===== src/rtl/inst_prefetch.sv =====
// Instruction prefetch unit: one outstanding memory read at a time, results queued in a small FIFO for the core.
// Define INST_PREFETCH_PERF_EN to add the fetch_count output, which counts instructions accepted by the core.
module inst_prefetch #(
  parameter int Mbit  = 32,
  parameter int DEPTH = 4
) (
  input  logic            clk,
  input  logic            reset,
  input  logic [Mbit-1:0] start_pc,
  input  logic            redirect,
  input  logic [Mbit-1:0] redirect_pc,
  output logic            mem_req,
  output logic [Mbit-1:0] mem_adr,
  input  logic            mem_ack,
  input  logic [Mbit-1:0] mem_data,
  output logic            inst_valid,
  output logic [Mbit-1:0] inst,
  output logic [Mbit-1:0] inst_pc,
  input  logic            inst_ready
`ifdef INST_PREFETCH_PERF_EN
  ,
  output logic [31:0]     fetch_count
`endif
);

  localparam int PW = $clog2(DEPTH);
  localparam logic [PW:0] DEPTH_C = (PW+1)'(DEPTH);
  localparam logic [Mbit-1:0] ALIGN_MASK = ~(Mbit'(3));

  typedef enum logic [1:0] {IDLE, REQ, DROP} state_t;

  state_t          state, state_n;
  logic [Mbit-1:0] fetch_pc, fetch_pc_n, adr_n;
  logic [Mbit-1:0] data_q [DEPTH];
  logic [Mbit-1:0] pc_q   [DEPTH];
  logic [PW-1:0]   wr_ptr, rd_ptr;
  logic [PW:0]     count, count_after;
  logic [Mbit-1:0] rpc, adr_plus4;
  logic            push, pop;

  assign rpc        = redirect_pc & ALIGN_MASK;
  assign adr_plus4  = mem_adr + Mbit'(4);
  assign inst_valid = (count != '0);
  assign inst       = data_q[rd_ptr];
  assign inst_pc    = pc_q[rd_ptr];
  assign pop        = inst_valid & inst_ready & ~redirect;
  // Occupancy after this cycle's push, used to decide whether to keep streaming.
  assign count_after = count + (PW+1)'(1) - (PW+1)'(pop);

  always_comb begin
    state_n    = state;
    adr_n      = mem_adr;
    fetch_pc_n = fetch_pc;
    push       = 1'b0;
    case (state)
      IDLE: begin
        if (redirect) begin
          state_n    = REQ;
          adr_n      = rpc;
          fetch_pc_n = rpc;
        end else if (count < DEPTH_C) begin
          state_n = REQ;
          adr_n   = fetch_pc;
        end
      end
      REQ: begin
        if (redirect) begin
          fetch_pc_n = rpc;
          if (mem_ack) adr_n = rpc;
          else         state_n = DROP;
        end else if (mem_ack) begin
          push       = 1'b1;
          fetch_pc_n = adr_plus4;
          if (count_after < DEPTH_C) adr_n = adr_plus4;
          else                       state_n = IDLE;
        end
      end
      DROP: begin
        // The in-flight read belongs to a stale path; wait it out, then fetch the new one.
        if (redirect) fetch_pc_n = rpc;
        if (mem_ack) begin
          state_n = REQ;
          adr_n   = redirect ? rpc : fetch_pc;
        end
      end
      default: state_n = IDLE;
    endcase
  end

  always_ff @(posedge clk) begin
    if (reset) begin
      state    <= IDLE;
      mem_req  <= 1'b0;
      mem_adr  <= '0;
      fetch_pc <= start_pc & ALIGN_MASK;
    end else begin
      state    <= state_n;
      mem_req  <= (state_n != IDLE);
      mem_adr  <= adr_n;
      fetch_pc <= fetch_pc_n;
    end
  end

  // A redirect empties the queue and drops any same-cycle push or pop.
  always_ff @(posedge clk) begin
    if (reset || redirect) begin
      wr_ptr <= '0;
      rd_ptr <= '0;
      count  <= '0;
    end else begin
      if (push) begin
        data_q[wr_ptr] <= mem_data;
        pc_q[wr_ptr]   <= mem_adr;
        wr_ptr         <= wr_ptr + PW'(1);
      end
      if (pop) rd_ptr <= rd_ptr + PW'(1);
      count <= count + (PW+1)'(push) - (PW+1)'(pop);
    end
  end

`ifdef INST_PREFETCH_PERF_EN
  always_ff @(posedge clk) begin
    if (reset)    fetch_count <= '0;
    else if (pop) fetch_count <= fetch_count + 32'd1;
  end
`endif

endmodule


===== config.mk =====
export PLATFORM = ihp-sg13g2
export DESIGN_NAME = inst_prefetch
export DESIGN_NICKNAME = d
export VERILOG_FILES = /design/src/rtl/inst_prefetch.sv
export SDC_FILE = /design/constraint.sdc
export NUM_CORES = 1
export LEC_CHECK = 0
export BUFFER_PORTS_ARGS = -buffer_cell sg13g2_buf_2
export CAP_MARGIN = 10
export CORE_AREA = 22 22 313 316
export CTS_CLUSTER_DIAMETER = 200
export CTS_CLUSTER_SIZE = 5
export DETAILED_ROUTE_END_ITERATION = 8
export DIE_AREA = 0 0 335 338
export PLACE_DENSITY = 0.52
export SLEW_MARGIN = 25
export SYNTH_ARGS = -nofsm -noshare
export SYNTH_HDL_FRONTEND = slang
export SYNTH_SLANG_ARGS = --single-unit

===== constraint.sdc =====
create_clock -name clk -period 2.45 [get_ports clk]
set_input_delay 0.49 -clock clk [delete_from_list [all_inputs] [get_ports clk]]
set_output_delay 0.49 -clock clk [all_outputs]
set_load 0.02 [all_outputs]

==> results of run 1 <==
-- area by class of cell --
type / instances / area (um2)
timing repair buffer: 354 / 3030
sequential: 332 / 16300
tie: 332 / 2410
clock buffer: 98 / 4420
multi-input combinational: 800 / 11500
fill: 4870 / 46900
inverter: 34 / 185
-- cells in the mapped netlist --
| cell type | n | share of area, % |
|---|---|---|
| dfrbpq_1 | 332 | 56 |
| mux2_1 | 238 | 15 |
| o21ai_1 | 97 | 3.0 |
| nand2_1 | 90 | 2.2 |
| buf_1 | 70 | 1.7 |
| mux4_1 | 64 | 8.3 |
| nor2_1 | 58 | 1.4 |
| a21oi_1 | 46 | 1.4 |
| inv_1 | 34 | 0.63 |
| buf_2 | 30 | 0.93 |
| nor3_1 | 30 | 0.93 |
| a22oi_1 | 25 | 0.93 |
| xnor2_1 | 21 | 1.0 |
| nand3_1 | 19 | 0.59 |
| a221oi_1 | 18 | 0.89 |
| buf_8 | 16 | 1.3 |
| nor2b_1 | 16 | 0.50 |
| and2_1 | 11 | 0.34 |
| nand2b_1 | 10 | 0.31 |
| buf_4 | 8 | 0.40 |
| xor2_1 | 8 | 0.40 |
| a21o_1 | 7 | 0.30 |
| nand4_1 | 7 | 0.26 |
| nand3b_1 | 6 | 0.26 |
| or2_1 | 6 | 0.19 |
| mux2_2 | 5 | 0.34 |
| nor4_1 | 5 | 0.19 |
| or4_1 | 4 | 0.20 |
| and3_1 | 2 | 0.087 |
| or3_1 | 2 | 0.087 |
| a21oi_2 | 1 | 0.050 |
| and4_1 | 1 | 0.050 |
| dlygate4sd1_1 | 1 | 0.050 |
| nand2_2 | 1 | 0.037 |
| nor2_2 | 1 | 0.037 |
| nor4_2 | 1 | 0.074 |
| tiehi | 1 | 0.025 |
-- how the worst max path moves through the flow --
stage / from / depth (start not counted) / end
after floorplan: register / 3 / inst[10]
after global placement: reset / 8 / data_q[0][9]$_DFFE_PP_
after detailed placement: reset / 8 / data_q[0][4]$_DFFE_PP_
after CTS: register / 4 / inst[2]
after global routing: register / 4 / inst[2]
final: register / 4 / inst_pc[17]
-- through the flow --
stage,setup WS (ps),hold slack [ps],cells,area (um2)
2_1_floorplan,841,262,1623,31600
3_3_place_gp,295,272,1852,33400
3_5_place_dp,271,278,1852,33400
4_1_cts,329,284,1950,37800
5_1_grt,269,293,1950,37800
6_report,430,279,1950,37800
-- logic make-up (layout without fill, tap and decap cells) --
family / count (synthesis) / count (layout) / share of synthesized area, %
buf+inv: 159 / 486 / 5.04
other cells: 1 / 332 / 0.0248
compound gates: 194 / 194 / 6.61
mux: 307 / 307 / 23.5
simple gates: 270 / 270 / 7.81
flops: 332 / 332 / 55.6
xor+xnor: 29 / 29 / 1.44
-- registers in the layout, indices dropped and copies added, names as in the netlist, named ones only --
| name | flops |
|---|---|
| mem_adr | 32 |
| fetch_pc | 32 |
| state | 2 |
| rd_ptr | 2 |
| mem_req | 1 |
| data_q | 128 |
| wr_ptr | 2 |
| count | 3 |
| pc_q | 128 |
-- routing by layer --
| metal | vias up | global-route usage [%] |
|---|---|---|
| Metal4 | 6 | 0.0418 |
| Metal5 | - | 0 |
| Metal2 | 5012 | 16.5 |
| Metal1 | 5948 | - |
| Metal3 | 75 | 12.8 |
-- power groups by stage --
stage | Combinational (uW) | Sequential, uW | Clock (uW)
2_1_floorplan | 957 | 8080 | 0
3_3_place_gp | 1450 | 8110 | 0
3_5_place_dp | 1460 | 8120 | 0
4_1_cts | 1470 | 8070 | 8010
5_1_grt | 1590 | 8100 | 8240
6_report | 1440 | 8070 | 7910
-- worst max-delay path: stages (launching register included) --
cell and delay, ps:
dfrbpq_1 360, buf_8 180, buf_2 240, mux4_1 320, buf_2 120
==> results.ini, run 1 <==
[status]
status = complete, but fails checks
violations = max-fanout violations

[drt]
highest_layer = Metal5
first_iter_violations = 404
wl_per_cell_um = 32.0
wl_metal2_um = 31700
antenna_left = 0
dr.pass1.iters = 4
dr_wl_metal4_um = 529
wl_um = 62400
drc = 0
routed_via_density = 5.66
dr_wl_metal3_um = 30100
vias = 11041

[timing]
period_minus_slack_ps = 2020
drv_fanout = 1
post-route-period-util_pct = 82.5
finalSetupTns_ps = 0
skew_ps = 8.81
finalHoldViolations = 0
max_freq_mhz = 495
rsz0062_at_grt = false
final-max-slew-violation-count = 0
worstMarginPinSlew_ps = 464
slew_headroom_pct = 81.5
setup_violations = 0

[yosys]
synth_cell_type_count = 37
yosysWarnings = 1
netlist_instances = 1292
yosys_register_bits = 332
ys_seq_area_share_pct = 55.6
syn-mean-instance-area_um2 = 22.6
syn_area_mm2 = 0.0292

[power]
p_total_uw = 17400
internal_power_uw = 14300
switching_share_pct = 17.6
ir_worst_vdd_v = 0.00841
power_density_mw_per_mm2 = 461
p_switching_uw = 3070
pwr-share-clk_pct = 45.4
power.share.combinational_pct = 8.3
seq_power_share_pct = 46.3
cellLeakagePower_uw = 3.20

[global_routing]
grt_max_degree = 17
grt_pass1_vias = 12307
grt_use_total_pct = 7.25
grt_pass1_wl_um = 93100
grt_antenna_before_repair = 0
grt.overflow.total = 0

[setup_path]
r2r-end = fetch_pc[21]$_DFFE_PP_
worst_ep_arrival_time_ps = 1530
critical_path_class = register to output port
cp.required_ps = 1960
rr_worst_depth = 8
end_kind = output port
reg2reg_from = mem_adr[10]$_SDFFE_PP0P_
ff2ff_setup_slack_ps = 440
critPathMaxFanout = 8
crit_path_start_kind = register

[clocking]
cts_setup_buffers = 0
ctsLongestPathBuffers = 3
clockRootBuffer = buf_16
cts.sinks = 332
cts_buffers = 84
insertion_delay_ps = 320
cts_tree = done
ctsResizeCount = 0
clkTransAtPathRegs_ps = 20
htree_num_levels = 4
cts_hold_buf = 0

[floorplan]
rows = 77
die_y_um = 338
pin_count = 199
die_width_um = 335
core_mm2 = 0.0847
start_util_pct = 34.5
tap_cells = 0
die_area_mm2 = 0.113

[hold_path]
hp-start = pc_q[2][31]$_DFFE_PP_
worstHoldPathCells = 2
hp-class = register to register
hold-path-endpoint = pc_q[2][31]$_DFFE_PP_

[layout]
fin_util_pct = 44.7
drive_gt1_share_pct = 17.0
antenna_cells = 0
syn_to_final_growth_pct = 29.3
nets = 2039
layout_common_cells = dfrbpq_1 (332), tiehi (332), mux2_1 (238)

[placed_design]
hpwl_um = 47700
portBuffers = 194
routabilityCongestion = 0.544

[flow_run]
drv_cap = 0

Note: power is estimated with default switching activity, not from simulation.
==> run 2: changes to the inputs <==
Clock period 2.45 ns to 2 ns, I/O delays scaled along.
==> results.ini, run 2 (synthesis gave the netlist of run 1 again) <==
[timing]
slew_headroom_pct = 85.7  ; +4.2 points
skew_ps = 37.0  ; +28.2 ps
setup_violations = 0  ; unchanged
finalSetupTns_ps = 0  ; unchanged
max_freq_mhz = 562
drv_fanout = 1  ; unchanged
setup_ws_ps = 220  ; -210 ps
post-route-period-util_pct = 89.0
final-max-slew-violation-count = 0  ; unchanged
worstMarginPinSlew_ps = 358  ; -106 ps
rsz0062_at_grt = false
finalHoldViolations = 0  ; unchanged
period_minus_slack_ps = 1780

[clocking]
cts_setup_buffers = 0  ; unchanged
cts_tree = done
htree_num_levels = 4  ; unchanged
ctsLongestPathBuffers = 3  ; unchanged
insertion_delay_ps = 340  ; +20 ps
ctsResizeCount = 0  ; unchanged
cts.sinks = 332  ; unchanged
cts_hold_buf = 0  ; unchanged
clockRootBuffer = buf_16
cts_buffers = 84  ; unchanged
clkTransAtPathRegs_ps = 20  ; about the same

[layout]
regArea_mm2 = 0.0163  ; about the same
nets = 2049  ; +0.49%
layout_commonest_cell = tiehi
layout_common_cells = tiehi (332), dfrbpq_1 (331), mux2_1 (238)
reg_top3 = data_q: 128 flops, pc_q: 128 flops
fillers = 4871  ; +0.021%
antenna_cells = 0  ; unchanged
drive_gt1_share_pct = 18.1  ; +1.1 points
multi_input_area_mm2 = 0.0115  ; unchanged
syn_to_final_growth_pct = 30.2
fin_util_pct = 45.0  ; +0.32 points
final_cells = 1960  ; +0.51%

[global_routing]
grt_antenna_before_repair = 0  ; unchanged
grt.overflow.total = 0  ; unchanged
grt_max_degree = 17  ; unchanged
grt_pass1_vias = 12426  ; +0.97%
grt_use_total_pct = 7.26  ; +0.013 points
grt_pass1_wl_um = 93500  ; +0.48%

[drt]
dr.pass1.iters = 4  ; unchanged
wl_per_cell_um = 31.9  ; -0.27%
antenna_left = 0  ; unchanged
wl_um = 62500  ; +0.24%
routed_via_density = 5.69  ; +0.43%
drc = 0  ; unchanged
first_iter_violations = 435  ; +7.7%
vias = 11145  ; +0.94%

[setup_path]
end_kind = register
cp.required_ps = 2190  ; +230 ps
slowest_delay_ps = 270  ; -90 ps
worst_ep_arrival_time_ps = 1970  ; +440 ps
crit_path_start_kind = register
crit_chain = nand4_1, nor4_2, buf_8, buf_1, nand4_1, or3_1, a21o_1, o21ai_1
worst_path_most_repeated_cell = nand4_1
crit_buf_inv = 2  ; -1
path_delay_family = simple AND/OR/NAND/NOR gates
critical_path_class = register to register
critPathMaxFanout = 7  ; -1
crit_slowest_cell = nand4_1

[power]
cellLeakagePower_uw = 3.18  ; -0.42%
p_total_uw = 21400  ; +23%
ir_worst_vdd_v = 0.0106  ; +26%
power_density_mw_per_mm2 = 561  ; +22%

[floorplan]
rows = 77  ; unchanged
core_mm2 = 0.0847  ; unchanged
die_width_um = 335  ; unchanged
pin_count = 199  ; unchanged
die_y_um = 338  ; unchanged
die_area_mm2 = 0.113  ; unchanged
tap_cells = 0  ; unchanged
start_util_pct = 34.5  ; unchanged

[hold_path]
hp-class = input port to register

[placed_design]
routabilityCongestion = 0.540  ; -0.70%
dp_slack_ps = 78.2  ; -193 ps
portBuffers = 194  ; unchanged
hpwl_um = 47800  ; +0.19%
dp_cells = 1862  ; +0.54%

[flow_run]
drv_cap = 0  ; unchanged

[status]
status = complete, but fails checks
violations = max-fanout violations

-- run 2: report_power, final --
group | switching [uW] | internal (uW)
sequential | 186 | 9680
clock | 2640 | 7050
combinational | 940 | 846
-- run 2: final timing paths --
kind / cells past startpoint / start / endpoint / slack (ps)
setup / recovery: 8 / mem_adr[3]$_SDFFE_PP0P_ / mem_adr[27]$_SDFFE_PP0P_ / 220
hold / removal: 3 / start_pc[27] / fetch_pc[27]$_DFFE_PP_ / 240
setup reg to reg: 8 / mem_adr[3]$_SDFFE_PP0P_ / mem_adr[27]$_SDFFE_PP0P_ / 220
hold reg to reg: 2 / pc_q[2][31]$_DFFE_PP_ / pc_q[2][31]$_DFFE_PP_ / 280
-- run 2: routing by layer --
layer,up-vias,routed length (um),part of all wire (%),track usage [%]
Metal5,-,4,0.0064,0
Metal3,97,30300,48,12.8
Metal1,5955,-,-,-
Metal4,2,510,0.82,0.0380
Metal2,5091,31700,51,16.6
-- run 2: final cells by class --
class                           count  share of cell area [%]
Clock buffer                       98                    11.6
Inverter                           34                   0.486
Multi-Input combinational cell    800                    30.2
Sequential cell                   332                    42.7
Tie cell                          332                    6.33
Timing Repair Buffer              364                    8.66
-- run 2: worst min-delay path: stages --
cell     delay [ps]
buf_2            60
nand2_1          40
a21oi_1          50
-- run 2: stage by stage --
stage	hold WS (ps)	area [um2]
CTS	192	38100
floorplan	262	31600
finish	240	38100
global placement	271	33700
global route	77.3	38100
detailed placement	276	33700
==> run 3: changes to the inputs <==
Settings changed: CTS_BUF_LIST set to sg13g2_buf_4.
Clock period 2 ns to 1.85 ns, I/O delays scaled along.
==> results.ini, run 3 (synthesis gave the netlist of run 1 again) <==
[setup_path]
worst_path_most_repeated_cell = buf_8
cp.required_ps = 1480  ; -710 ps
end_kind = output port
slowest_delay_ps = 260  ; about the same
crit_slowest_cell = mux4_1
critical_path_class = register to output port
worst_ep_arrival_time_ps = 1330  ; -640 ps
crit_path_start_kind = register
critPathMaxFanout = 8  ; +1
crit_chain = buf_8, buf_8, mux4_1, buf_2

[timing]
slew_headroom_pct = 86.2  ; +0.46 points
final-max-slew-violation-count = 0  ; unchanged
drv_fanout = 1  ; unchanged
finalSetupTns_ps = 0  ; unchanged
period_minus_slack_ps = 1700
post-route-period-util_pct = 91.8
max_freq_mhz = 589
rsz0062_at_grt = false
setup_violations = 0  ; unchanged
worstMarginPinSlew_ps = 347  ; -11.5 ps
hold_slack_ps = 70.6  ; -169 ps
finalHoldViolations = 0  ; unchanged
skew_ps = 31.3  ; -5.74 ps

[placed_design]
hpwl_um = 47900  ; +0.15%
dp_cells = 1870  ; +0.43%
placed_area_mm2 = 0.0337  ; +0.19%
portBuffers = 194  ; unchanged
routabilityCongestion = 0.544  ; +0.82%

[layout]
layout_common_cells = tiehi (332), dfrbpq_1 (330), mux2_1 (238)
fin_util_pct = 41.8  ; -3.2 points
final_area_mm2 = 0.0354  ; -7.1%
final_cells = 1976  ; +0.82%
layout_commonest_cell = tiehi
antenna_cells = 0  ; unchanged
nets = 2065  ; +0.78%
reg_top3 = data_q: 128 flops, pc_q: 128 flops
drive_gt1_share_pct = 18.2  ; +0.11 points
syn_to_final_growth_pct = 21.0

[global_routing]
grt_pass1_vias = 12338  ; -0.71%
grt.overflow.total = 0  ; unchanged
grt_use_total_pct = 7.14  ; -0.12 points
grt_max_degree = 17  ; unchanged
grt_antenna_before_repair = 0  ; unchanged
grt_pass1_wl_um = 91400  ; -2.3%

[clocking]
clkTransAtPathRegs_ps = 50  ; +30 ps
cts.sinks = 332  ; unchanged
htree_num_levels = 4  ; unchanged
cts_tree = done
ctsLongestPathBuffers = 3  ; unchanged
clockRootBuffer = buf_4
cts_buffers = 84  ; unchanged
insertion_delay_ps = 470  ; +130 ps

[drt]
drc = 0  ; unchanged
vias = 11274  ; +1.2%
wl_um = 62000  ; -0.89%
routed_via_density = 5.71  ; +0.34%
antenna_left = 0  ; unchanged
first_iter_violations = 411  ; -5.5%
wl_per_cell_um = 31.4  ; -1.7%
dr.pass1.iters = 4  ; unchanged

[floorplan]
start_util_pct = 34.5  ; unchanged
die_y_um = 338  ; unchanged
pin_count = 199  ; unchanged
rows = 77  ; unchanged
core_mm2 = 0.0847  ; unchanged
die_area_mm2 = 0.113  ; unchanged
tap_cells = 0  ; unchanged
die_width_um = 335  ; unchanged

[power]
cellLeakagePower_uw = 3.25  ; +2.2%
ir_worst_vdd_v = 0.0104  ; -2.3%
power_density_mw_per_mm2 = 462  ; -18%

[status]
status = complete, but fails checks
violations = max-fanout violations

[flow_run]
drv_cap = 0  ; unchanged

[hold_path]
hp-class = input port to register

## run 3: changes by cell type in the layout (fill, tap and decap cells not counted), sizes merged
cell,delta
buf,+12
dlygate4sd3,+3
inv,+1
## run 3: repair_timing
item / in CTS / in global routing
hold buffers: 0 / 3
setup endpoints to repair: 50 / 58
resized for setup: 12 / 12
cloned: 0 / 0
pin swaps: 0 / 1
hold endpoints to repair: 0 / 3
setup buffers: 0 / 5
## run 3: final cells by class
type,count,area [um2]
clock inverter,1,10.9
sequential,332,16300
tie,332,2410
clock buffer,97,1410
fill,5115,49300
multi-input combinational,800,11500
timing repair buffer,380,3580
inverter,34,185
## run 3: critical path, delay by kind of cell (launching register included)
kind	cells	cell delay, ps
buffers and inverters	3	370
multiplexers	1	260
flip-flops	1	230
## run 3: path summary, 6_finish.rpt
path	startpoint	end	slack, ps	depth (start not counted)
setup / recovery	register	inst_pc[17]	150	4
hold reg to reg	pc_q[3][29]$_DFFE_PP_	pc_q[3][29]$_DFFE_PP_	290	2
setup reg to reg	mem_adr[12]$_SDFFE_PP0P_	mem_adr[31]$_SDFFE_PP0P_	160	7
hold / removal	start_pc[3]	fetch_pc[3]$_DFFE_PP_	70	3
## run 3: metrics by stage
step                      setup slack, ps  power (uW)
after floorplan                       264       12000
after global placement               99.2       12700
after detailed placement             73.5       12700
after CTS                           0.756       16500
after global routing                 2.35       17000
final                                 152       16300
## run 3: power by group
| group | internal [uW] | switching [uW] | total [uW] |
|---|---|---|---|
| registers | 10400 | 192 | 10600 |
| clock network | 1920 | 1850 | 3770 |
| logic | 925 | 1020 | 1950 |
## run 3: layer usage
layer   global-route usage (%)  routed length [um]  vias to the layer above
Metal5                       0                  19                        -
Metal4                       0                 933                        2
Metal3                    12.6               29900                      161
Metal2                    16.4               31100                     5139
Metal1                       -                   -                     5972
